The PDK used here is ASAP7 with modified .lib files: the timing, capacitance and power values were changed, while the .lef, .gds and wire RC files are unchanged. All results below are for the modified .lib, and differ from what the original PDK gives.

File: src/rtl/cfg_panel_pkg.sv
// Shared types and constants for the configuration panel controller.
// Optional feature macro used by this codebase slice: CFG_PANEL_EXT_WRITE_EN.
package cfg_panel_pkg;

   typedef enum logic [3:0] {
      S_SLAVE_SEL = 4'd0,
      S_RW_SEL    = 4'd1,
      S_EXTW_SEL  = 4'd2,
      S_EXTW_M0   = 4'd3,
      S_EXTW_M1   = 4'd4,
      S_START_M0  = 4'd5,
      S_START_M1  = 4'd6,
      S_COUNT_M0  = 4'd7,
      S_COUNT_M1  = 4'd8,
      S_CONFIG    = 4'd9,
      S_READY     = 4'd10,
      S_COMM      = 4'd11,
      S_READBACK  = 4'd12
   } state_e;

   typedef enum logic [1:0] {
      no_slave = 2'b00,
      slave_1  = 2'b01,
      slave_2  = 2'b10,
      slave_3  = 2'b11
   } slave_t;

   typedef enum logic {
      read  = 1'b0,
      write = 1'b1
   } operation_t;

   // Plain-vector state codes, kept for code that predates the enum
   localparam logic [3:0] ST_SLAVE_SEL = 4'(S_SLAVE_SEL);
   localparam logic [3:0] ST_RW_SEL    = 4'(S_RW_SEL);
   localparam logic [3:0] ST_EXTW_SEL  = 4'(S_EXTW_SEL);
   localparam logic [3:0] ST_EXTW_M0   = 4'(S_EXTW_M0);
   localparam logic [3:0] ST_EXTW_M1   = 4'(S_EXTW_M1);
   localparam logic [3:0] ST_START_M0  = 4'(S_START_M0);
   localparam logic [3:0] ST_START_M1  = 4'(S_START_M1);
   localparam logic [3:0] ST_COUNT_M0  = 4'(S_COUNT_M0);
   localparam logic [3:0] ST_COUNT_M1  = 4'(S_COUNT_M1);
   localparam logic [3:0] ST_CONFIG    = 4'(S_CONFIG);
   localparam logic [3:0] ST_READY     = 4'(S_READY);
   localparam logic [3:0] ST_COMM      = 4'(S_COMM);
   localparam logic [3:0] ST_READBACK  = 4'(S_READBACK);

   // Width of the external-write address; never below one bit
   function automatic int ext_addr_bits(input int depth);
      return (depth > 1) ? $clog2(depth) : 1;
   endfunction

endpackage

File: src/rtl/cfg_panel_if.sv
// Configuration bus between the panel controller (master) and the two
// bus masters it configures (slave side of this interface).
// External-write signals are only active when CFG_PANEL_EXT_WRITE_EN is defined.
interface cfg_panel_if #(
   parameter int DATA_WIDTH          = 16,
   parameter int ADDR_WIDTH          = 12,
   parameter int MAX_EXT_WRITE_DEPTH = 16
);
   import cfg_panel_pkg::*;

   localparam int EXTW_AW = ext_addr_bits(MAX_EXT_WRITE_DEPTH);

   logic [1:0][1:0]            m_slave;
   logic [1:0]                 m_rw;
   logic [1:0]                 m_ext_wr;
   logic [1:0][ADDR_WIDTH-1:0] m_start_addr;
   logic [1:0][ADDR_WIDTH-1:0] m_addr_count;
   logic                       ext_wr_valid;
   logic                       ext_wr_master;
   logic [EXTW_AW-1:0]         ext_wr_addr;
   logic [DATA_WIDTH-1:0]      ext_wr_data;
   logic                       cfg_valid;
   logic                       cfg_ack;
   logic                       com_start;
   logic                       com_done;

   modport master (
      output m_slave, m_rw, m_ext_wr, m_start_addr, m_addr_count,
      output ext_wr_valid, ext_wr_master, ext_wr_addr, ext_wr_data,
      output cfg_valid, com_start,
      input  cfg_ack, com_done
   );

   modport slave (
      input  m_slave, m_rw, m_ext_wr, m_start_addr, m_addr_count,
      input  ext_wr_valid, ext_wr_master, ext_wr_addr, ext_wr_data,
      input  cfg_valid, com_start,
      output cfg_ack, com_done
   );

endinterface

File: src/rtl/key_debounce.sv
// Push-button conditioner: two-flop synchroniser plus level debouncer.
// Emits a one-cycle press pulse after DEBOUNCE_CYCLES consecutive pressed
// samples, then re-arms only after DEBOUNCE_CYCLES consecutive released
// samples. Comes out of reset disarmed so a key held through reset must be
// released before it can fire.
module key_debounce #(
   parameter int DEBOUNCE_CYCLES = 4
) (
   input  logic clk,
   input  logic rst,
   input  logic key_n,
   output logic press
);
   localparam int               CNT_W    = $clog2(DEBOUNCE_CYCLES + 1);
   localparam logic [CNT_W-1:0] CNT_LAST = CNT_W'(DEBOUNCE_CYCLES - 1);

   // Synchroniser carries the pressed level (inverted key), so reset value 0 = released
   logic             pressed_s1_q, pressed_s2_q;
   logic             armed_q, armed_d;
   logic             press_q, press_d;
   logic [CNT_W-1:0] cnt_q, cnt_d;

   // Armed: count pressed samples; disarmed: count released samples
   always_comb begin
      cnt_d   = '0;
      armed_d = armed_q;
      press_d = 1'b0;
      if (pressed_s2_q == armed_q) begin
         if (cnt_q == CNT_LAST) begin
            armed_d = ~armed_q;
            press_d = armed_q;
         end else begin
            cnt_d = cnt_q + 1'b1;
         end
      end
   end

   // Synchroniser and debounce state
   always_ff @(posedge clk or posedge rst) begin
      if (rst) begin
         pressed_s1_q <= 1'b0;
         pressed_s2_q <= 1'b0;
         armed_q      <= 1'b0;
         press_q      <= 1'b0;
         cnt_q        <= '0;
      end else begin
         pressed_s1_q <= ~key_n;
         pressed_s2_q <= pressed_s1_q;
         armed_q      <= armed_d;
         press_q      <= press_d;
         cnt_q        <= cnt_d;
      end
   end

   assign press = press_q;

endmodule

File: src/rtl/cfg_panel_ctrl.sv
// Front-panel configuration sequencer: walks an operator through slave
// selection, read/write mode, optional external data preload, address
// windows, then hands the configuration to the masters, starts
// communication and allows readback address requests.
// Optional feature: CFG_PANEL_EXT_WRITE_EN enables the external-write
// states; without it they are bypassed and the ext_wr outputs stay 0.
module cfg_panel_ctrl
   import cfg_panel_pkg::*;
#(
   parameter int DATA_WIDTH          = 16,
   parameter int ADDR_WIDTH          = 12,
   parameter int MAX_EXT_WRITE_DEPTH = 16,
   parameter int DEBOUNCE_CYCLES     = 4
) (
   input  logic                  clk,
   input  logic                  rst,
   input  logic                  jump_stateN,
   input  logic                  jump_next_addr,
   input  logic [17:0]           SW,
   cfg_panel_if.master           bus,
   output logic                  comm_ready,
   output logic                  comm_done,
   output logic                  rd_req,
   output logic [ADDR_WIDTH-1:0] rd_addr,
   output logic [3:0]            state_o
);
   localparam int EXTW_AW = ext_addr_bits(MAX_EXT_WRITE_DEPTH);

   logic st_ev, nx_raw, nx_ev;

   logic [3:0]                 state_q, state_d;
   slave_t     [1:0]           m_slave_q, m_slave_d;
   operation_t [1:0]           m_rw_q, m_rw_d;
   logic [1:0]                 m_ext_wr_q, m_ext_wr_d;
   logic [1:0][ADDR_WIDTH-1:0] m_start_addr_q, m_start_addr_d;
   logic [1:0][ADDR_WIDTH-1:0] m_addr_count_q, m_addr_count_d;
   logic                       ext_wr_valid_q, ext_wr_valid_d;
   logic                       ext_wr_master_q, ext_wr_master_d;
   logic [EXTW_AW-1:0]         ext_wr_addr_q, ext_wr_addr_d;
   logic [DATA_WIDTH-1:0]      ext_wr_data_q, ext_wr_data_d;
   logic [EXTW_AW-1:0]         ext_cnt_q, ext_cnt_d;
   logic                       com_start_q, com_start_d;
   logic                       comm_ready_q, comm_ready_d;
   logic                       comm_done_q, comm_done_d;
   logic                       rd_req_q, rd_req_d;
   logic [ADDR_WIDTH-1:0]      rd_addr_q, rd_addr_d;
   logic                       unused_sw;

`ifdef CFG_PANEL_EXT_WRITE_EN
   localparam logic [EXTW_AW-1:0] EXT_LAST = EXTW_AW'(MAX_EXT_WRITE_DEPTH - 1);

   // Write address advances but sticks at the last location
   function automatic logic [EXTW_AW-1:0] ext_cnt_inc(input logic [EXTW_AW-1:0] cnt);
      return (cnt == EXT_LAST) ? cnt : cnt + 1'b1;
   endfunction
`endif

   key_debounce #(.DEBOUNCE_CYCLES(DEBOUNCE_CYCLES)) u_state_key (
      .clk   (clk),
      .rst   (rst),
      .key_n (jump_stateN),
      .press (st_ev)
   );

   key_debounce #(.DEBOUNCE_CYCLES(DEBOUNCE_CYCLES)) u_next_key (
      .clk   (clk),
      .rst   (rst),
      .key_n (jump_next_addr),
      .press (nx_raw)
   );

   // A simultaneous state event wins; the next-address event is dropped
   assign nx_ev = nx_raw & ~st_ev;

   // Sequencer next-state and field latching
   always_comb begin
      state_d         = state_q;
      m_slave_d       = m_slave_q;
      m_rw_d          = m_rw_q;
      m_ext_wr_d      = m_ext_wr_q;
      m_start_addr_d  = m_start_addr_q;
      m_addr_count_d  = m_addr_count_q;
      ext_wr_valid_d  = 1'b0;
      ext_wr_master_d = ext_wr_master_q;
      ext_wr_addr_d   = ext_wr_addr_q;
      ext_wr_data_d   = ext_wr_data_q;
      ext_cnt_d       = ext_cnt_q;
      com_start_d     = 1'b0;
      comm_ready_d    = comm_ready_q;
      comm_done_d     = comm_done_q;
      rd_req_d        = 1'b0;
      rd_addr_d       = rd_addr_q;

      case (state_q)
         ST_SLAVE_SEL: if (st_ev) begin
            m_slave_d[0] = slave_t'(SW[1:0]);
            m_slave_d[1] = slave_t'(SW[3:2]);
            state_d      = ST_RW_SEL;
         end
         ST_RW_SEL: if (st_ev) begin
            m_rw_d[0] = operation_t'(SW[0]);
            m_rw_d[1] = operation_t'(SW[1]);
`ifdef CFG_PANEL_EXT_WRITE_EN
            state_d   = ST_EXTW_SEL;
`else
            state_d   = ST_START_M0;
`endif
         end
`ifdef CFG_PANEL_EXT_WRITE_EN
         ST_EXTW_SEL: if (st_ev) begin
            m_ext_wr_d = SW[1:0];
            ext_cnt_d  = '0;
            if (SW[0])      state_d = ST_EXTW_M0;
            else if (SW[1]) state_d = ST_EXTW_M1;
            else            state_d = ST_START_M0;
         end
         ST_EXTW_M0, ST_EXTW_M1: if (st_ev || nx_ev) begin
            // Every key event stores the current word; only next-address advances
            ext_wr_valid_d  = 1'b1;
            ext_wr_master_d = (state_q == ST_EXTW_M1);
            ext_wr_addr_d   = ext_cnt_q;
            ext_wr_data_d   = SW[DATA_WIDTH-1:0];
            if (nx_ev) begin
               ext_cnt_d = ext_cnt_inc(ext_cnt_q);
            end else begin
               ext_cnt_d = '0;
               if (state_q == ST_EXTW_M0 && m_ext_wr_q[1]) state_d = ST_EXTW_M1;
               else                                        state_d = ST_START_M0;
            end
         end
`else
         ST_EXTW_SEL, ST_EXTW_M0, ST_EXTW_M1: state_d = ST_START_M0;
`endif
         ST_START_M0: if (st_ev) begin
            m_start_addr_d[0] = SW[ADDR_WIDTH-1:0];
            state_d           = ST_START_M1;
         end
         ST_START_M1: if (st_ev) begin
            m_start_addr_d[1] = SW[ADDR_WIDTH-1:0];
            state_d           = ST_COUNT_M0;
         end
         ST_COUNT_M0: if (st_ev) begin
            m_addr_count_d[0] = SW[ADDR_WIDTH-1:0];
            state_d           = ST_COUNT_M1;
         end
         ST_COUNT_M1: if (st_ev) begin
            m_addr_count_d[1] = SW[ADDR_WIDTH-1:0];
            state_d           = ST_CONFIG;
         end
         ST_CONFIG: if (bus.cfg_ack) begin
            comm_ready_d = 1'b1;
            state_d      = ST_READY;
         end
         ST_READY: if (st_ev) begin
            com_start_d = 1'b1;
            state_d     = ST_COMM;
         end
         ST_COMM: if (bus.com_done) begin
            comm_done_d = 1'b1;
            state_d     = ST_READBACK;
         end
         ST_READBACK: begin
            if (st_ev) begin
               comm_ready_d = 1'b0;
               comm_done_d  = 1'b0;
               state_d      = ST_SLAVE_SEL;
            end else if (nx_ev) begin
               rd_addr_d = SW[ADDR_WIDTH-1:0];
               rd_req_d  = 1'b1;
            end
         end
         default: state_d = ST_SLAVE_SEL;
      endcase
   end

   // Sequencer registers; reset clears every field and output
   always_ff @(posedge clk or posedge rst) begin
      if (rst) begin
         state_q         <= ST_SLAVE_SEL;
         m_slave_q[0]    <= no_slave;
         m_slave_q[1]    <= no_slave;
         m_rw_q[0]       <= read;
         m_rw_q[1]       <= read;
         m_ext_wr_q      <= '0;
         m_start_addr_q  <= '0;
         m_addr_count_q  <= '0;
         ext_wr_valid_q  <= 1'b0;
         ext_wr_master_q <= 1'b0;
         ext_wr_addr_q   <= '0;
         ext_wr_data_q   <= '0;
         ext_cnt_q       <= '0;
         com_start_q     <= 1'b0;
         comm_ready_q    <= 1'b0;
         comm_done_q     <= 1'b0;
         rd_req_q        <= 1'b0;
         rd_addr_q       <= '0;
      end else begin
         state_q         <= state_d;
         m_slave_q       <= m_slave_d;
         m_rw_q          <= m_rw_d;
         m_ext_wr_q      <= m_ext_wr_d;
         m_start_addr_q  <= m_start_addr_d;
         m_addr_count_q  <= m_addr_count_d;
         ext_wr_valid_q  <= ext_wr_valid_d;
         ext_wr_master_q <= ext_wr_master_d;
         ext_wr_addr_q   <= ext_wr_addr_d;
         ext_wr_data_q   <= ext_wr_data_d;
         ext_cnt_q       <= ext_cnt_d;
         com_start_q     <= com_start_d;
         comm_ready_q    <= comm_ready_d;
         comm_done_q     <= comm_done_d;
         rd_req_q        <= rd_req_d;
         rd_addr_q       <= rd_addr_d;
      end
   end

   assign bus.m_slave       = m_slave_q;
   assign bus.m_rw          = m_rw_q;
   assign bus.m_ext_wr      = m_ext_wr_q;
   assign bus.m_start_addr  = m_start_addr_q;
   assign bus.m_addr_count  = m_addr_count_q;
   assign bus.ext_wr_valid  = ext_wr_valid_q;
   assign bus.ext_wr_master = ext_wr_master_q;
   assign bus.ext_wr_addr   = ext_wr_addr_q;
   assign bus.ext_wr_data   = ext_wr_data_q;
   assign bus.cfg_valid     = (state_q == ST_CONFIG);
   assign bus.com_start     = com_start_q;
   assign comm_ready        = comm_ready_q;
   assign comm_done         = comm_done_q;
   assign rd_req            = rd_req_q;
   assign rd_addr           = rd_addr_q;
   assign state_o           = state_q;

   // Not every switch bit feeds a field in every build
   assign unused_sw = ^SW;

endmodule

File: src/flat_wrapper.sv
// flat-port wrapper written by rule: the top's interface ports become plain ports
module cfg_panel_ctrl_flat import cfg_panel_pkg::*;
#(
   parameter int DATA_WIDTH          = 16,
   parameter int ADDR_WIDTH          = 12,
   parameter int MAX_EXT_WRITE_DEPTH = 16,
   parameter int DEBOUNCE_CYCLES     = 4
)
  (clk, rst, jump_stateN, jump_next_addr, SW, comm_ready, comm_done, rd_req, rd_addr, state_o, bus_m_slave, bus_m_rw, bus_m_ext_wr, bus_m_start_addr, bus_m_addr_count, bus_ext_wr_valid, bus_ext_wr_master, bus_ext_wr_addr, bus_ext_wr_data, bus_cfg_valid, bus_com_start, bus_cfg_ack, bus_com_done);
  cfg_panel_if #(.DATA_WIDTH(DATA_WIDTH), .ADDR_WIDTH(ADDR_WIDTH), .MAX_EXT_WRITE_DEPTH(MAX_EXT_WRITE_DEPTH)) bus_i ();
  input  logic clk;
  input  logic rst;
  input  logic jump_stateN;
  input  logic jump_next_addr;
  input  logic [17:0] SW;
  output logic comm_ready;
  output logic comm_done;
  output logic rd_req;
  output logic [ADDR_WIDTH-1:0] rd_addr;
  output logic [3:0] state_o;
  output wire logic [$bits(bus_i.m_slave)-1:0] bus_m_slave;
  output wire logic [$bits(bus_i.m_rw)-1:0] bus_m_rw;
  output wire logic [$bits(bus_i.m_ext_wr)-1:0] bus_m_ext_wr;
  output wire logic [$bits(bus_i.m_start_addr)-1:0] bus_m_start_addr;
  output wire logic [$bits(bus_i.m_addr_count)-1:0] bus_m_addr_count;
  output wire logic [$bits(bus_i.ext_wr_valid)-1:0] bus_ext_wr_valid;
  output wire logic [$bits(bus_i.ext_wr_master)-1:0] bus_ext_wr_master;
  output wire logic [$bits(bus_i.ext_wr_addr)-1:0] bus_ext_wr_addr;
  output wire logic [$bits(bus_i.ext_wr_data)-1:0] bus_ext_wr_data;
  output wire logic [$bits(bus_i.cfg_valid)-1:0] bus_cfg_valid;
  output wire logic [$bits(bus_i.com_start)-1:0] bus_com_start;
  input wire logic [$bits(bus_i.cfg_ack)-1:0] bus_cfg_ack;
  input wire logic [$bits(bus_i.com_done)-1:0] bus_com_done;
  assign bus_m_slave = bus_i.m_slave;
  assign bus_m_rw = bus_i.m_rw;
  assign bus_m_ext_wr = bus_i.m_ext_wr;
  assign bus_m_start_addr = bus_i.m_start_addr;
  assign bus_m_addr_count = bus_i.m_addr_count;
  assign bus_ext_wr_valid = bus_i.ext_wr_valid;
  assign bus_ext_wr_master = bus_i.ext_wr_master;
  assign bus_ext_wr_addr = bus_i.ext_wr_addr;
  assign bus_ext_wr_data = bus_i.ext_wr_data;
  assign bus_cfg_valid = bus_i.cfg_valid;
  assign bus_com_start = bus_i.com_start;
  assign bus_i.cfg_ack = bus_cfg_ack;
  assign bus_i.com_done = bus_com_done;
  cfg_panel_ctrl #(.DATA_WIDTH(DATA_WIDTH), .ADDR_WIDTH(ADDR_WIDTH), .MAX_EXT_WRITE_DEPTH(MAX_EXT_WRITE_DEPTH), .DEBOUNCE_CYCLES(DEBOUNCE_CYCLES)) u_core (.clk(clk), .rst(rst), .jump_stateN(jump_stateN), .jump_next_addr(jump_next_addr), .SW(SW), .bus(bus_i), .comm_ready(comm_ready), .comm_done(comm_done), .rd_req(rd_req), .rd_addr(rd_addr), .state_o(state_o));
endmodule
File: config.mk
export PLATFORM = asap7
export DESIGN_NAME = cfg_panel_ctrl_flat
export DESIGN_NICKNAME = d
export VERILOG_FILES = /design/src/rtl/cfg_panel_pkg.sv /design/src/rtl/cfg_panel_if.sv /design/src/rtl/key_debounce.sv /design/src/rtl/cfg_panel_ctrl.sv /design/src/flat_wrapper.sv
export SDC_FILE = /design/constraint.sdc
export NUM_CORES = 1
export LEC_CHECK = 0
export BC_NLDM_LIB_FILES = /design/modified/asap7sc7p5t_AO_RVT_FF_nldm_211120.lib /design/modified/asap7sc7p5t_INVBUF_RVT_FF_nldm_220122.lib /design/modified/asap7sc7p5t_OA_RVT_FF_nldm_211120.lib /design/modified/asap7sc7p5t_SIMPLE_RVT_FF_nldm_211120.lib /design/modified/asap7sc7p5t_SEQ_RVT_FF_nldm_220123.lib
export CORE_MARGIN = 1.2
export CORE_UTILIZATION = 50
export CORNER = BC
export CTS_CLUSTER_DIAMETER = 40
export DETAILED_ROUTE_END_ITERATION = 7
export DONT_BUFFER_PORTS = 1
export PLACE_DENSITY = 0.72
export SETUP_SLACK_MARGIN = 20.0
export SYNTH_ARGS = -nofsm -noshare
export SYNTH_HDL_FRONTEND = slang
export SYNTH_SLANG_ARGS = --single-unit
export TNS_END_PERCENT = 5
File: constraint.sdc
# times in ps, capacitances in fF
create_clock -name clk -period 290 [get_ports clk]
set_input_delay 0 -clock clk [delete_from_list [all_inputs] [get_ports clk]]
set_output_delay 0 -clock clk [all_outputs]
set_load 2 [all_outputs]
File: asap7_excerpts/config.mk
# From asap7/config.mk (excerpt)
# A value set with ?= is a default, which the design's own settings replace.
export DONT_USE_CELLS          = *x1p*_ASAP7* *xp*_ASAP7*
export DONT_USE_CELLS          += SDF* ICG*
export IO_PLACER_H             ?= M4
export IO_PLACER_V             ?= M5
export MIN_ROUTING_LAYER       ?= M2
export MIN_CLK_ROUTING_LAYER   ?= M4
export MAX_ROUTING_LAYER       ?= M7
File: asap7_excerpts/tech.lef
# From asap7/lef/asap7_tech_1x_201209.lef (excerpt)
LAYER M2
  TYPE ROUTING ;
  DIRECTION HORIZONTAL ;
  WIDTH 0.018 ;
  PITCH 0.045 0.036 ;
END M2
LAYER M3
  TYPE ROUTING ;
  DIRECTION VERTICAL ;
  PITCH 0.036 ;
  WIDTH 0.018 ;
END M3
LAYER M4
  TYPE ROUTING ;
  DIRECTION HORIZONTAL ;
  PITCH 0.048 ;
  WIDTH 0.024 ;
END M4
LAYER M5
  TYPE ROUTING ;
  DIRECTION VERTICAL ;
  PITCH 0.048 ;
  WIDTH 0.024 ;
END M5
LAYER M6
  TYPE ROUTING ;
  DIRECTION HORIZONTAL ;
  PITCH 0.064 ;
  WIDTH 0.032 ;
END M6
LAYER M7
  TYPE ROUTING ;
  DIRECTION VERTICAL ;
  PITCH 0.064 ;
  WIDTH 0.032 ;
  TYPE ROUTING ;
  DIRECTION VERTICAL ;
END M7
# From asap7/lef/asap7sc7p5t_28_R_1x_220121a.lef (excerpt)
SITE asap7sc7p5t
  CLASS CORE ;
  SIZE 0.054 BY 0.270 ;
END asap7sc7p5t
File: asap7_excerpts/setRC.tcl
# From asap7/setRC.tcl (excerpt)
# Resistance in kohm and capacitance in fF, per um of wire. Final timing uses extracted values instead.
set_layer_rc -layer M2 -resistance 4.62311E-02 -capacitance 1.84542E-01
set_layer_rc -layer M3 -resistance 3.63251E-02 -capacitance 1.53955E-01
set_layer_rc -layer M4 -resistance 2.03083E-02 -capacitance 1.89434E-01
set_layer_rc -layer M5 -resistance 1.93005E-02 -capacitance 1.71593E-01
set_layer_rc -layer M6 -resistance 1.18619E-02 -capacitance 1.76146E-01
set_layer_rc -layer M7 -resistance 1.25311E-02 -capacitance 1.47030E-01
set_wire_rc -signal -resistance 3.23151E-02 -capacitance 1.73323E-01
set_wire_rc -clock -resistance 5.13971E-02 -capacitance 1.44549E-01
File: asap7_excerpts/modified/cells.lib
/* modified .lib (not the original values) */
/* An excerpt, not the whole library; the values are the modified ones that the flow read. It holds,
   for a selection of cell families, the type with the most instances after synthesis of run 1. It
   also covers part of the worst setup path after synthesis of run 1. Delay tables are given for
   some arcs of that path, cut to the rows and columns near its slews and loads. Of an arc's
   conditions, only those that set its delay on the path are kept. Further tables are examples, with
   their first few index points only. All files have the units and conditions of the first. Other
   cells, attributes and tables are omitted. */
/* /design/modified/asap7sc7p5t_AO_RVT_FF_nldm_211120.lib (modified) */
library (asap7sc7p5t_AO_RVT_FF_nldm_211120) {
  delay_model : table_lookup;
  capacitive_load_unit (1,ff);
  leakage_power_unit : "1pW";
  time_unit : "1ps";
  voltage_unit : "1V";
  input_threshold_pct_fall : 50;
  input_threshold_pct_rise : 50;
  nom_voltage : 0.77;
  output_threshold_pct_fall : 50;
  output_threshold_pct_rise : 50;
  slew_lower_threshold_pct_fall : 10;
  slew_lower_threshold_pct_rise : 10;
  slew_upper_threshold_pct_fall : 90;
  slew_upper_threshold_pct_rise : 90;
  lu_table_template (delay_template_7x7_x1) {
    variable_1 : input_net_transition;
    variable_2 : total_output_net_capacitance;
  }
  cell (AO21x1_ASAP7_75t_R) {
    area : 0.08748;
    leakage_power () {
      value : 148.447;
    }
    pin (Y) {
      direction : output;
      function : "(A1 * A2) + (B)";
      timing () {
        related_pin : "A1";
        timing_sense : positive_unate;
        timing_type : combinational;
        cell_rise (delay_template_7x7_x1) {
          index_1 ("5, 10");
          index_2 ("0.72, 1.44, 2.88");
          values ( \
            "16.4894, 19.5313, 24.9799", \
            "17.6635, 20.7104, 26.1517" \
          );
        }
      }
    }
    pin (A1) {
      direction : input;
      capacitance : 0.489806;
    }
    pin (A2) {
      direction : input;
      capacitance : 0.500997;
    }
    pin (B) {
      direction : input;
      capacitance : 0.501226;
    }
  }
}
/* /design/modified/asap7sc7p5t_INVBUF_RVT_FF_nldm_220122.lib (modified) */
library (asap7sc7p5t_INVBUF_RVT_FF_nldm_211120) {
  lu_table_template (delay_template_7x7_x1) {
    variable_1 : input_net_transition;
    variable_2 : total_output_net_capacitance;
  }
  cell (BUFx2_ASAP7_75t_R) {
    area : 0.0729;
    leakage_power () {
      value : 133.947;
    }
    pin (Y) {
      direction : output;
      function : "A";
      timing () {
        related_pin : "A";
        timing_sense : positive_unate;
        timing_type : combinational;
        cell_fall (delay_template_7x7_x1) {
          index_1 ("40, 80");
          index_2 ("2.88, 5.76, 11.52, 23.04");
          values ( \
            "24.0001, 27.7223, 34.3612, 47.1704", \
            "30.4645, 34.2892, 41.1119, 53.8871" \
          );
        }
      }
    }
    pin (A) {
      direction : input;
      capacitance : 0.657828;
    }
  }
  cell (BUFx3_ASAP7_75t_R) {
    area : 0.08748;
    pin (Y) {
      direction : output;
      function : "A";
      timing () {
        related_pin : "A";
        timing_sense : positive_unate;
        timing_type : combinational;
        cell_fall (delay_template_7x7_x1) {
          index_1 ("20, 40");
          index_2 ("5.76, 11.52");
          values ( \
            "20.1362, 24.708", \
            "24.7272, 29.3889" \
          );
        }
      }
    }
    pin (A) {
      direction : input;
      capacitance : 0.790605;
    }
  }
  cell (INVx1_ASAP7_75t_R) {
    area : 0.04374;
    leakage_power () {
      value : 92.63;
    }
    pin (Y) {
      direction : output;
      function : "!A";
      timing () {
        related_pin : "A";
        timing_sense : negative_unate;
        timing_type : combinational;
        cell_rise (delay_template_7x7_x1) {
          index_1 ("5, 10");
          index_2 ("0.72, 1.44, 2.88");
          values ( \
            "5.45694, 7.53187, 11.5949", \
            "7.00985, 9.29875, 13.3435" \
          );
        }
      }
    }
    pin (A) {
      direction : input;
      capacitance : 0.642693;
    }
  }
}
/* /design/modified/asap7sc7p5t_OA_RVT_FF_nldm_211120.lib (modified) */
library (asap7sc7p5t_OA_RVT_FF_nldm_211120) {
  lu_table_template (delay_template_7x7_x1) {
    variable_1 : input_net_transition;
    variable_2 : total_output_net_capacitance;
  }
  power_lut_template (power_template_7x7_x1) {
    variable_1 : input_transition_time;
    variable_2 : total_output_net_capacitance;
  }
  cell (OA21x2_ASAP7_75t_R) {
    area : 0.10206;
    leakage_power () {
      value : 156.279;
    }
    pin (Y) {
      direction : output;
      function : "(A1 * B) + (A2 * B)";
      timing () {
        related_pin : "B";
        timing_sense : positive_unate;
        timing_type : combinational;
        when : "(A1 * !A2)";
        cell_rise (delay_template_7x7_x1) {
          index_1 ("20, 40, 80");
          index_2 ("1.44, 2.88");
          values ( \
            "32.373, 36.7262", \
            "37.1292, 41.5959", \
            "43.9745, 48.5312" \
          );
        }
      }
      internal_power () {
        related_pin : "B";
        when : "(!A1 * A2)";
        rise_power (power_template_7x7_x1) {
          index_1 ("5, 10");
          index_2 ("1.44, 2.88");
          values ( \
            "0.19899, 0.208199", \
            "0.193583, 0.202181" \
          );
        }
      }
    }
    pin (A1) {
      direction : input;
      capacitance : 0.717294;
    }
    pin (A2) {
      direction : input;
      capacitance : 0.752248;
    }
    pin (B) {
      direction : input;
      capacitance : 0.738132;
    }
  }
}
/* /design/modified/asap7sc7p5t_SIMPLE_RVT_FF_nldm_211120.lib (modified) */
library (asap7sc7p5t_SIMPLE_RVT_FF_nldm_250407) {
  lu_table_template (delay_template_7x7) {
    variable_1 : input_net_transition;
    variable_2 : total_output_net_capacitance;
  }
  power_lut_template (power_template_7x7) {
    variable_1 : input_transition_time;
    variable_2 : total_output_net_capacitance;
  }
  cell (AND2x2_ASAP7_75t_R) {
    area : 0.08748;
    cell_leakage_power : 247.666;
    leakage_power () {
      value : 247.666;
    }
    pin (Y) {
      direction : output;
      function : "(A * B)";
      timing () {
        related_pin : "A";
        timing_sense : positive_unate;
        timing_type : combinational;
        cell_rise (delay_template_7x7) {
          index_1 ("5, 10, 20");
          index_2 ("1.44, 2.88, 5.76");
          values ( \
            "23.0159, 26.9569, 33.7552", \
            "24.5521, 28.4894, 35.2787", \
            "27.2938, 31.2519, 38.0614" \
          );
        }
      }
    }
    pin (A) {
      direction : input;
      capacitance : 0.554216;
    }
    pin (B) {
      direction : input;
      capacitance : 0.565471;
    }
  }
  cell (NAND2x1_ASAP7_75t_R) {
    area : 0.08748;
    cell_leakage_power : 129.25;
    leakage_power () {
      value : 129.25;
    }
    pin (Y) {
      direction : output;
      function : "(!A) + (!B)";
      timing () {
        related_pin : "B";
        timing_sense : negative_unate;
        timing_type : combinational;
        cell_rise (delay_template_7x7) {
          index_1 ("10, 20");
          index_2 ("0.72, 1.44");
          values ( \
            "13.4227, 17.0562", \
            "17.2795, 22.0848" \
          );
        }
      }
      internal_power () {
        related_pin : "B";
        rise_power (power_template_7x7) {
          index_1 ("5, 10");
          index_2 ("0.72, 1.44");
          values ( \
            "0.303021, 0.3313", \
            "0.276373, 0.300908" \
          );
        }
      }
    }
    pin (A) {
      direction : input;
      capacitance : 0.884764;
    }
    pin (B) {
      direction : input;
      capacitance : 0.886051;
    }
  }
  cell (NOR2x1_ASAP7_75t_R) {
    area : 0.08748;
    cell_leakage_power : 118.811;
    leakage_power () {
      value : 118.811;
    }
    pin (Y) {
      direction : output;
      function : "(!A * !B)";
      timing () {
        related_pin : "A";
        timing_sense : negative_unate;
        timing_type : combinational;
        cell_rise (delay_template_7x7) {
          index_1 ("5, 10, 20");
          index_2 ("0.72, 1.44, 2.88");
          values ( \
            "6.24663, 7.9858, 11.3874", \
            "7.36866, 9.16334, 12.5819", \
            "8.8142, 10.9539, 14.7526" \
          );
        }
      }
    }
    pin (A) {
      direction : input;
      capacitance : 0.958707;
    }
    pin (B) {
      direction : input;
      capacitance : 0.971687;
    }
  }
  cell (OR2x2_ASAP7_75t_R) {
    area : 0.08748;
    cell_leakage_power : 182.626;
    leakage_power () {
      value : 182.626;
    }
    pin (Y) {
      direction : output;
      function : "(A) + (B)";
    }
    pin (A) {
      direction : input;
      capacitance : 0.643013;
    }
    pin (B) {
      direction : input;
      capacitance : 0.640687;
    }
  }
  cell (OR4x2_ASAP7_75t_R) {
    area : 0.11664;
    pin (Y) {
      direction : output;
      function : "(A) + (B) + (C) + (D)";
      timing () {
        related_pin : "B";
        timing_sense : positive_unate;
        timing_type : combinational;
        cell_fall (delay_template_7x7) {
          index_1 ("10, 20, 40, 80");
          index_2 ("2.88, 5.76, 11.52");
          values ( \
            "33.4208, 38.5623, 46.981", \
            "35.4892, 40.6292, 49.052", \
            "39.8464, 44.9733, 53.4301", \
            "46.9225, 52.2221, 60.8314" \
          );
        }
      }
    }
    pin (A) {
      direction : input;
      capacitance : 0.735787;
    }
    pin (B) {
      direction : input;
      capacitance : 0.687646;
    }
    pin (C) {
      direction : input;
      capacitance : 0.685085;
    }
    pin (D) {
      direction : input;
      capacitance : 0.705281;
    }
  }
  cell (TIEHIx1_ASAP7_75t_R) {
    area : 0.04374;
    cell_leakage_power : 2.2313;
    leakage_power () {
      value : 2.2313;
    }
    pin (H) {
      direction : output;
      function : "1";
    }
  }
  cell (XOR2x2_ASAP7_75t_R) {
    area : 0.16038;
    cell_leakage_power : 227.117;
    leakage_power () {
      value : 227.117;
    }
    pin (Y) {
      direction : output;
      function : "(A * !B) + (!A * B)";
      timing () {
        related_pin : "A";
        timing_sense : non_unate;
        timing_type : combinational;
        cell_rise (delay_template_7x7) {
          index_1 ("5, 10");
          index_2 ("1.44, 2.88");
          values ( \
            "30.5122, 33.927", \
            "32.4503, 35.8706" \
          );
        }
      }
    }
    pin (A) {
      direction : input;
      capacitance : 1.00578;
    }
    pin (B) {
      direction : input;
      capacitance : 1.09256;
    }
  }
}
/* /design/modified/asap7sc7p5t_SEQ_RVT_FF_nldm_220123.lib (modified) */
library (asap7sc7p5t_SEQ_RVT_FF_nldm_220123) {
  lu_table_template (delay_template_7x7) {
    variable_1 : input_net_transition;
    variable_2 : total_output_net_capacitance;
  }
  power_lut_template (passive_power_template_7x1) {
    variable_1 : input_transition_time;
  }
  cell (DFFASRHQNx1_ASAP7_75t_R) {
    area : 0.37908;
    leakage_power () {
      value : 440.45;
    }
    pin (QN) {
      direction : output;
      function : "IQN";
      timing () {
        related_pin : "CLK";
        timing_sense : non_unate;
        timing_type : rising_edge;
        cell_fall (delay_template_7x7) {
          index_1 ("5, 10");
          index_2 ("1.44, 2.88, 5.76");
          values ( \
            "52.1685, 60.316, 72.743", \
            "54.1515, 62.2999, 74.7231" \
          );
        }
      }
    }
    pin (CLK) {
      direction : input;
      capacitance : 0.588688;
      internal_power () {
        when : "(!D * !RESETN * !SETN * !QN)";
        rise_power (passive_power_template_7x1) {
          index_1 ("5, 10, 20");
          values ( \
            "0.24753, 0.243948, 0.240479" \
          );
        }
      }
    }
    pin (D) {
      direction : input;
      capacitance : 0.729412;
    }
    pin (RESETN) {
      direction : input;
      capacitance : 0.939404;
    }
    pin (SETN) {
      direction : input;
      capacitance : 1.36242;
    }
    ff (IQN,IQNN) {
      clear : "!SETN";
      clocked_on : "CLK";
      next_state : "!D";
      preset : "!RESETN";
    }
  }
}
# results with the modified .lib
Yosys cells after proc, flatten, opt, wreduce, memory -nomap -nowiden
Cells that the tools add are included.
{ "word_totals": {"out_inout_bits": 99, "elab_cells": 103, "reg_bits": 88, "in_bits": 24} }
{ "op_classes": {"n_reduce_logical": 16, "bitwise": 6, "n_eq_ne": 26, "n_mux": 29, "addsub": 2} }
{ "ops": {"columns": ["operator", "n"], "rows": [
  ["$pmux 4 s11", 1],
  ["$mux 4", 10],
  ["$eq 4x4->1 const B", 5],
  ["$ne 2x2->1 const B", 9],
  ["$eq 4x3->1 const B", 4],
  ["$reduce_and 2->1", 8],
  ["$mux 1", 12],
  ["$mux 3", 4],
  ["$reduce_and 10->1", 1],
  ["$reduce_and 3->1", 3],
  ["$eq 4x2->1 const B", 2],
  ["$add 3x1->3 const B", 2],
  ["$eq 3x2->1 const B", 2],
  ["$not 1->1", 5],
  ["$eq 4x1->1 const B", 1],
  ["$logic_not 4->1", 1],
  ["$pmux 1 s2", 2],
  ["$reduce_bool 2->1", 2],
  ["$reduce_or 3->1", 1],
  ["$eq 1x1->1", 2],
  ["$ne 2x1->1 const B", 1],
  ["$and 1x1->1", 1]
]} }

Logic depth before layout (Yosys ltp)
Gate-level depths: netlist of run 1.
{ "logic_depth": {"ltp_word": 5, "ltp_mapped": 7, "mapped_depth_nobuf": 5} }

Modules after synthesis
A second synthesis of run 1 with hierarchy kept.
{ "unflattened": {"hier_cells": 427, "hier_area_um2": 60.842} }
{ "modules_own_cells": {"columns": ["mod", "instances", "area_per_inst_um2", "seq_area_each_um2", "cells_per_inst"], "rows": [
  ["cfg_panel_ctrl", 1, 52.678, 28.052, 377],
  ["key_debounce", 2, 4.082, 2.654, 25]
]} }

Worst setup path before layout of run 1
OpenSTA, ideal clock, no wires.
{ "synth_path": {"path_type": "register to register", "start": "register u_core.state_q[3], in the netlist u_core.state_o[3]", "end": "register u_core.m_addr_count_q (netlist bit u_core.bus.m_addr_count[12])", "stages_incl_launch_ff": 6, "path_buffers": 2, "required_ps": 270.5, "slack_ps": 64.6, "setup_time_ps": 19.5, "period_less_slack_ps": 225.4, "arrival_time_ps": 205.9, "cell_sequence": "DFFASRHQNx1 -> BUFx2 -> OR4x2 -> BUFx3 -> NAND2x1 -> OA21x2"} }
{ "synth_between": {"elab_chain_cells": 2} }
{ "synth_rtl": {"columns": ["item", "line_no", "rtl"], "rows": [
  ["start: declaration", "cfg_panel_ctrl.sv:31", "logic [3:0] state_q, state_d;"],
  ["start signal: assignment", "cfg_panel_ctrl.sv:198", "state_q <= state_d;"],
  ["$eq 4x4->1", "cfg_panel_ctrl.sv:94", "case (state_q)"],
  ["$reduce_and 2->1 (no line)", null, null],
  ["end signal: assignment", "cfg_panel_ctrl.sv:203", "m_addr_count_q <= m_addr_count_d;"],
  ["end: declaration", "cfg_panel_ctrl.sv:36", "logic [1:0][ADDR_WIDTH-1:0] m_addr_count_q, m_addr_count_d;"]
]} }
No other way between the ends.
A chain may end at the register's enable or synchronous reset.

Final worst setup path of run 1
{ "layout_path": {"start": "register u_core.state_q[2], in the netlist u_core.state_o[2]", "end": "register u_core.m_start_addr_q (netlist bit u_core.bus.m_start_addr[5])"} }
{ "layout_between": {"elab_chain_cells": 2} }
{ "layout_rtl": {"columns": ["item", "line_no", "rtl"], "rows": [
  ["$eq 4x3->1", "cfg_panel_ctrl.sv:94", null],
  ["$reduce_and 2->1 (no line)", null, null],
  ["end signal: assignment", "cfg_panel_ctrl.sv:202", "m_start_addr_q <= m_start_addr_d;"],
  ["end: declaration", "cfg_panel_ctrl.sv:35", "logic [1:0][ADDR_WIDTH-1:0] m_start_addr_q, m_start_addr_d;"]
]} }
No other way between the ends.

The excerpt's cells in the synthesized netlist of run 1
{ "synth_cells_by_type": {"columns": ["cell_type", "n", "total_area_um2"], "rows": [
  ["DFFASRHQNx1", 88, 33.359],
  ["INVx1", 81, 3.543],
  ["OA21x2", 69, 7.042],
  ["NAND2x1", 55, 4.811],
  ["BUFx2", 29, 2.114],
  ["OR2x2", 13, 1.137],
  ["BUFx3", 6, 0.525],
  ["AND2x2", 5, 0.437],
  ["AO21x1", 4, 0.350],
  ["NOR2x1", 4, 0.350],
  ["XOR2x2", 3, 0.481],
  ["OR4x2", 1, 0.117],
  ["TIEHIx1", 1, 0.044],
  ["types not in the excerpt (20)", 52, 5.803],
  ["all cells", 411, 60.113]
]} }

Worst setup path after synthesis of run 1, arc by arc
OpenSTA, ideal clock, no wires.
{ "synth_launch": {"path_type": "register to register", "launch_clk_at_ps": 0.0} }
{ "synth_arcs": {"columns": ["cell_type", "pins", "edges", "in_slew_ps", "load_cap_fF", "cell_delay_ps", "t_out_ps"], "rows": [
  ["DFFASRHQNx1", "CLK -> QN", "rise -> fall", 0.0, 4.74, 66.4, 66.4],
  ["BUFx2", "A -> Y", "fall -> fall", 46.0, 7.12, 30.3, 96.6],
  ["OR4x2", "B -> Y", "fall -> fall", 20.5, 4.99, 39.4, 136.0],
  ["BUFx3", "A -> Y", "fall -> fall", 21.2, 8.59, 22.7, 158.7],
  ["NAND2x1", "B -> Y", "fall -> rise", 16.6, 0.74, 16.1, 174.8],
  ["OA21x2", "B -> Y", "rise -> rise", 24.0, 0.73, 31.2, 205.9]
]} }
{ "synth_path_end": {"arrival_time_ps": 205.9, "required_ps": 270.5, "slack_ps": 64.6} }

# results with the modified .lib
==> key figures, run 1 <==
Die
  – Die Y: ~13 um
  – DIE AREA: approximately 180 um2
  – Row count: 40
  – Die width: ~13 um
  – Core area: ~120 um2
  – # IOs: roughly 120
  – Starting density of the core: just over 50%

Power
  – Peak supply drop: between 8 and 9 mV
  – Pleak: slightly above 60 nW
  – Seq pwr share: a little over a third
  – Pwr dens: 16700 mW/mm2
  – Combinational power share: a little over two fifths
  – Internal power: a little under 0.0007 W
  – Psw: 0.000500 W
  – Clock power share: 22.5%
  – Switching part of the total power: approximately 42%

Finish
  – Post-layout util: approximately 61%
  – Area of the multi-input gates: 19.2 um2
  – Register Area: ~33 um2
  – Area Growth Syn to Fin: 18.8%
  – Share of cells above drive strength 1: between 30% and 40%
  – Final nets: between 500 and 600
  – # fillers: 664
  – Ant. Diodes: 0
  – Most frequent cells in the layout: DFFASRHQNx1, TIEHIx1, INVx1

Clock tree
  – Clock latency at the later pin of the worst-skew pair: between 40 and 50 ps
  – Clk pin slew, worst setup/hold paths: 20 ps
  – CTS Buf Count: 9
  – Longest Clk Path Bufs: 2
  – CTS tree: done
  – Root buffer cell: BUFx4
  – Clk sinks: about 90
  – Htree depth: 3

Timing
  – Measured slew at the worst slew-check pin: roughly 140 ps
  – Relative slew slack: a little under three fifths
  – Final setup viols: 0
  – Final Skew: ~3.1 ps
  – RSZ-0062 raised after global routing: yes
  – Min Tclk post-route: 266 ps
  – Final hold violations: 0
  – Achievable frequency: 3760 MHz
  – Final Max Slew Viols: 0
  – Final period utilization: 91.7%
  – Setup TNS: 0 ps

Route
  – WL per Instance: ~1.8 um
  – Drc violations: 0
  – WL M4: roughly 140 um
  – Total routed wirelength: 1.19 mm
  – Total number of vias: 3907
  – Vias per cell: roughly 6
  – M3 WL post-DR: 575 um
  – Post-route ant nets: 0
  – M2 WL: roughly 420 um
  – DR iter-0 viols: 76
  – Pre-antenna DRT Iters: 4

Worst setup path
  – Critical Path Fanout Max: 24
  – CP required: roughly 320 ps
  – WP data arrival: 297 ps
  – CP Launch Type: flop
  – Worst Path Buf+Inv: 1
  – Crit path max-delay cell type: DFFASRHQNx1
  – Slowest cell delay on critical path: 79 ps
  – Worst path top cell family by delay: simple AND/OR/NAND/NOR gates
  – Crit-path cells: OR3x1 -> OR3x2 -> NAND2x1 -> OA21x2 -> BUFx2
  – Crit path depth: 5
  – WS Path Type: flop to flop
  – R2R cell count: 5
  – Crit path capture type: flop

Global routing
  – Gr ovfl total: 0
  – Pin count of the biggest net entering global routing: 63
  – GRT Util Overall: under 10%
  – Vias in the first global route: 3817
  – Global-route wire length before repair: 1.91 mm

Placement
  – DP HPWL: approximately 810 um
  – Port Buffer Count: 0
  – Gpl congestion: about 0.53

Synthesis
  – Yosys warning total: 1
  – Syn Inst Count: between 400 and 500
  – Post-synth top area share: a little under three fifths
  – Main area contributors after synthesis: DFFASRHQNx1, OA21x2, NAND2x1
  – Mapped Avg Cell Area: around 0.15 um2
  – Register area share after synthesis: a little under three fifths
  – Synth unique cells: 33
  – Synth area leader: DFFASRHQNx1
  – Mapped cell area: ~60 um2
  – Number of synthesized register bits: just under 90

Flow run
  – Max_cap viols: 0

Run status
  – Status: completed

Worst hold path
  – Hold Path Class: input port to asynchronous set/reset pin
[cells by family (layout without fill, tap and decap cells)]
group,after synthesis,in the layout,share of synthesized area (%)
buffers and inverters,127,186,12.5
and+or+nand+nor,109,109,16.8
DFF,88,88,55.5
AOI/OAI and AO/OA,80,80,13.8
xor gates and xnor gates,5,5,1.33
other,2,112,0.146
[power groups by stage]
stage | Combinational, W | Clock, W | Sequential [W]
final | 0.000496 | 0.000268 | 0.000427
after global routing | 0.000521 | 0.000284 | 0.000434
after CTS | 0.000497 | 0.000271 | 0.000428
after detailed placement | 0.000443 | 0 | 0.000435
after global placement | 0.000437 | 0 | 0.000432
after floorplan | 0.000423 | 0 | 0.000427
[path summary, 6_finish.rpt]
kind	start	to	slack, ps
setup / recovery	u_core.state_o[2]	u_core.bus.m_start_addr[5]	24
max in group asynchronous	rst	u_core.bus.m_start_addr[19]	245
hold / removal	rst	u_core.u_state_key.press	0.3
setup reg to reg	u_core.state_o[2]	u_core.bus.m_start_addr[5]	24
min in group clk	bus_com_done	u_core.comm_done	5
hold reg to reg	u_core.u_state_key.pressed_s1_q	u_core.u_state_key.pressed_s2_q	40
[registers in the layout, indices dropped and copies added, names as in the netlist]
name	cells
u_core.u_next_key.pressed_s2_q	1
u_core.u_next_key.pressed_s1_q	1
u_core.rd_addr	12
u_core.state_o	4
u_core.u_state_key.cnt_q	3
u_core.bus.m_slave	4
u_core.u_state_key.armed_q	1
u_core.u_next_key.armed_q	1
u_core.u_state_key.pressed_s1_q	1
u_core.rd_req	1
u_core.comm_done	1
u_core.u_state_key.press	1
u_core.u_next_key.press	1
u_core.bus.com_start	1
u_core.u_state_key.pressed_s2_q	1
u_core.u_next_key.cnt_q	3
u_core.comm_ready	1
u_core.bus.m_addr_count	24
u_core.bus.m_rw	2
u_core.bus.m_start_addr	24
[worst register-to-register path, stage by stage (launching register included)]
cell         delay [ps]
DFFASRHQNx1          79
OR3x1                32
OR3x2                55
NAND2x1              38
OA21x2               34
BUFx2                14
[cells in the mapped netlist]
cell and count:
BUFx12f 1, NAND2x2 4, AND3x1 3, BUFx4f 1
INVx1 81, OR2x2 13, OA222x2 1, BUFx3 6
OAI21x1 1, XNOR2x2 2, AND4x1 4, BUFx6f 4
NOR2x1 4, AND5x1 1, AND2x2 5, AO21x1 4
OA211x2 2, DFFASRHQNx1 88, OR5x1 2, XOR2x2 3
INVx4 2, TIEHIx1 1, NAND3x1 1, AOI21x1 3
OR3x2 2, BUFx2 29, INVx2 3, TIELOx1 1
NAND2x1 55, OR3x1 10, OR4x2 1, OA21x2 69
OR4x1 4
[repair_timing]
| item | in CTS | in global routing |
|---|---|---|
| endpoints found under the setup margin | 0 | 4 |
| gates resized for setup | 0 | 1 |
| hold endpoints to repair | 98 | 1 |
| setup buffers | 0 | 0 |
| hold buffers | 76 | 1 |
[area by class of cell]
class | count | area share [%]
Sequential cell | 88 | 46.7
Multi-Input combinational cell | 194 | 26.9
Timing Repair Buffer | 84 | 8.88
Tie cell | 112 | 6.86
Inverter | 86 | 5.47
Tap cell | 80 | 3.27
Clock buffer | 9 | 1.29
Clock inverter | 7 | 0.613
[through the flow]
step           cell area [um2]  total power (W)  hold slack, ps  std cells  worst slack, ps
3_3_place_gp              64.4         0.000870           -8.55        567             38.7
6_report                  71.4          0.00119           0.344        660             24.1
3_5_place_dp              64.4         0.000878           -8.55        567             36.2
4_1_cts                   71.3          0.00120           0.966        659             23.3
5_1_grt                   71.4          0.00124            1.62        660             13.0
2_1_floorplan             64.9         0.000849           -8.77        521             64.6
[routing by layer]
layer / track usage [%] / part of all wire, % / vias to the layer above
M1: - / - / 1451
M2: 18.2 / 35 / 2102
M3: 16.6 / 48 / 281
M4: 3.33 / 12 / 73
M5: 3.15 / 4.9 / 0
M6: 0 / 0 / 0
M7: 0 / 0 / -
(Power assumes the default switching activity.)
==> inputs of run 2 (changes only) <==
--- a/config.mk
+++ b/config.mk
@@ -16,5 +16,7 @@
 export SETUP_SLACK_MARGIN = 20.0
 export SYNTH_ARGS = -nofsm -noshare
 export SYNTH_HDL_FRONTEND = slang
+export SYNTH_HIERARCHICAL = 1
+export SYNTH_MINIMUM_KEEP_SIZE = 0
 export SYNTH_SLANG_ARGS = --single-unit
 export TNS_END_PERCENT = 5
# results with the modified .lib
==> run 2 against run 1 <==
Net effect:
- via count grew 8.2%
- clock skew is 0.11 ps lower
- design area is 4.3% higher
- combinational power decreased by 12%
- worst setup slack improved by 2.6 ps
- critical endpoint is now u_core/bus.m_addr_count[7]
- largest cell class unchanged
==> key figures, run 2 <==
Worst setup path
  – CP Launch Type: flop
  – WS Path Type: flop to flop
  – Critical Path Fanout Max: 25 (+4.2%)
  – WP data arrival: 296 ps (about the same)
  – Crit path capture type: flop
  – CP required: 322 ps (about the same)

Clock tree
  – CTS Buf Count: 9 (unchanged)
  – Clk sinks: 88 (unchanged)
  – Post-CTS setup buffer count: 0 (unchanged)
  – Clock latency at the later pin of the worst-skew pair: 47 ps (about the same)
  – Longest Clk Path Bufs: 2 (unchanged)
  – CTS tree: done
  – Htree depth: 3 (unchanged)
  – Root buffer cell: BUFx4
  – Clk pin slew, worst setup/hold paths: 21 ps (+2 ps)

Timing
  – Min Tclk post-route: 263 ps (-2.63 ps)
  – Final period utilization: 90.8% (-0.91 points)
  – Final Skew: 2.97 ps (-0.115 ps)
  – Final Max Slew Viols: 0 (unchanged)
  – Measured slew at the worst slew-check pin: 137 ps (+0.303 ps)
  – Setup TNS: 0 ps (unchanged)
  – Final setup viols: 0 (unchanged)
  – Final hold violations: 0 (unchanged)
  – Relative slew slack: 57.3% (-0.095 points)
  – Fin Hold WS: 3.40 ps (+3.06 ps)
  – RSZ-0062 raised after global routing: yes
  – Achievable frequency: 3800 MHz (+1.0%)

Synthesis
  – Synth area leader: DFFASRHQNx1
  – Yosys warning total: 35 (+34)
  – Main area contributors after synthesis: DFFASRHQNx1, OA21x2, NAND2x1
  – Mapped Avg Cell Area: 0.142 um2 (-2.6%)
  – Post-synth top area share: 54.8% (-0.66 points)
  – Ys async rst share: 100% (unchanged)
  – Syn Inst Count: 427 (+3.9%)
  – Synth top cells by count: DFFASRHQNx1, INVx1, OA21x2
  – Synth unique cells: 32 (-3.0%)
  – Number of synthesized register bits: 88 (unchanged)
  – Mapped cell area: 60.8 um2 (+1.2%)
  – Ys flop type: DFFASRHQNx1
  – Register area share after synthesis: 54.8% (-0.66 points)

Finish
  – Area Growth Syn to Fin: 22.4%
  – Most frequent cells in the layout: INVx1, DFFASRHQNx1, TIEHIx1, BUFx2, OA21x2
  – Register Area: 33.4 um2 (unchanged)
  – Area of the multi-input gates: 19.8 um2 (+3.3%)
  – Post-layout util: 62.9% (+2.3 points)
  – Share of cells above drive strength 1: 34.0% (-1.4 points)
  – Ant. Diodes: 0 (unchanged)
  – Final Instance Count excl. Fillers: 689 (+4.4%)
  – Final instance area: 74.4 um2 (+4.3%)
  – Final nets: 628 (+4.8%)
  – # fillers: 599 (-9.8%)

Route
  – WL per Instance: 1.83 um (+1.7%)
  – Drc violations: 0 (unchanged)
  – Vias per cell: 6.13 (+3.6%)
  – Post-route ant nets: 0 (unchanged)
  – Pre-antenna DRT Iters: 4 (unchanged)
  – Total number of vias: 4226 (+8.2%)
  – DR iter-0 viols: 176 (+130%)
  – Total routed wirelength: 1.26 mm (+6.1%)

Die
  – Core area: 118 um2 (+0.50%)
  – Row count: 40 (unchanged)
  – Die width: 13.4 um (+0.50%)
  – Die Y: 13.4 um (+0.50%)
  – Starting density of the core: 51.4% (+0.36 points)
  – DIE AREA: 180 um2 (+1.0%)
  – # IOs: 123 (unchanged)

Placement
  – Gpl congestion: 0.547 (+3.5%)
  – DP Area: 65.8 um2 (+2.1%)
  – DP HPWL: 875 um (+8.3%)
  – Port Buffer Count: 0 (unchanged)
  – Placed cells: 585 (+3.2%)

Global routing
  – Gr ovfl total: 0 (unchanged)
  – Pin count of the biggest net entering global routing: 44 (-30%)
  – Vias in the first global route: 3946 (+3.4%)
  – Global-route wire length before repair: 1.98 mm (+3.8%)
  – GRT Util Overall: 8.57% (+0.19 points)

Power
  – Pwr dens: 16100 mW/mm2 (-3.3%)
  – Peak supply drop: 11.8 mV (+37%)
  – Pleak: 67.1 nW (+11%)

Flow run
  – Max_cap viols: 0 (unchanged)

Worst hold path
  – Hold Path Class: input port to asynchronous set/reset pin

Run status
  – Status: completed
[run 2: layout make-up]
type                       count  area share (%)
inverter                      92            5.64
sequential                    88            44.8
clock buffer                  11            2.10
timing repair buffer         101            10.2
tie                          112            6.58
multi-input combinational    200            26.6
clock inverter                 5           0.881
tap                           80            3.13
[run 2: logic make-up (layout without fill, tap and decap cells)]
logic type	Yosys count	count (layout)	synth area share (%)
AOI/OAI and AO/OA	111	111	18.3
xor gates and xnor gates	6	6	1.63
buffers and inverters	135	209	12.4
DFF	88	88	54.8
other	4	112	0.288
and+or+nand+nor	83	83	12.6
[run 2: timing repair]
action                                  CTS  global route
gates resized for setup                   0             1
endpoints found under the setup margin    0            10
hold endpoints to repair                115             0
hold buffers                             88             0
[run 2: worst paths after layout]
| path | to | cells past startpoint | from | slack, ps |
|---|---|---|---|---|
| max reg2reg | u_core/bus.m_addr_count[7] | 8 | u_core/u_state_key/press | 27 |
| max | u_core/bus.m_addr_count[7] | 8 | u_core/u_state_key/press | 27 |
| min reg2reg | u_core/u_next_key/pressed_s2_q | 1 | u_core/u_next_key/pressed_s1_q | 39 |
| min | u_core/u_state_key/pressed_s1_q | 6 | rst | 3 |
| max in group asynchronous | u_core/bus.m_start_addr[4] | 7 | rst | 182 |
| min in group clk | u_core/comm_done | 7 | bus_com_done | 4 |
[run 2: critical path: stages, from the launching register on]
cell and delay [ps]:
DFFASRHQNx1 53, INVx1 18, BUFx3 22, NAND2x2 16, OR4x1 28, BUFx3 26, NAND2x1 28, OA21x2 33
BUFx2 14
[run 2: routing by layer]
layer | GRT usage (%) | part of all wire [%] | routed length (um)
M7 | 0 | 0 | 0
M6 | 0 | 0 | 0
M5 | 2.38 | 4.0 | 51
M4 | 3.65 | 12 | 152
M3 | 18.2 | 51 | 648
M2 | 17.7 | 33 | 412
[run 2: power breakdown]
part | leakage, nW | switching, W | internal (W)
Clock | 3.02 | 0.000189 | 0.000175
Combinational | 42.9 | 0.000224 | 0.000213
Sequential | 21.2 | 0.0000691 | 0.000330
Total | 67.1 | 0.000482 | 0.000719
[run 2: per-stage QoR]
stage	total power [W]	setup slack (ps)
2_1_floorplan	0.000757	57.8
3_3_place_gp	0.000780	38.0
3_5_place_dp	0.000785	34.4
4_1_cts	0.00120	29.8
5_1_grt	0.00124	19.9
6_report	0.00120	26.8
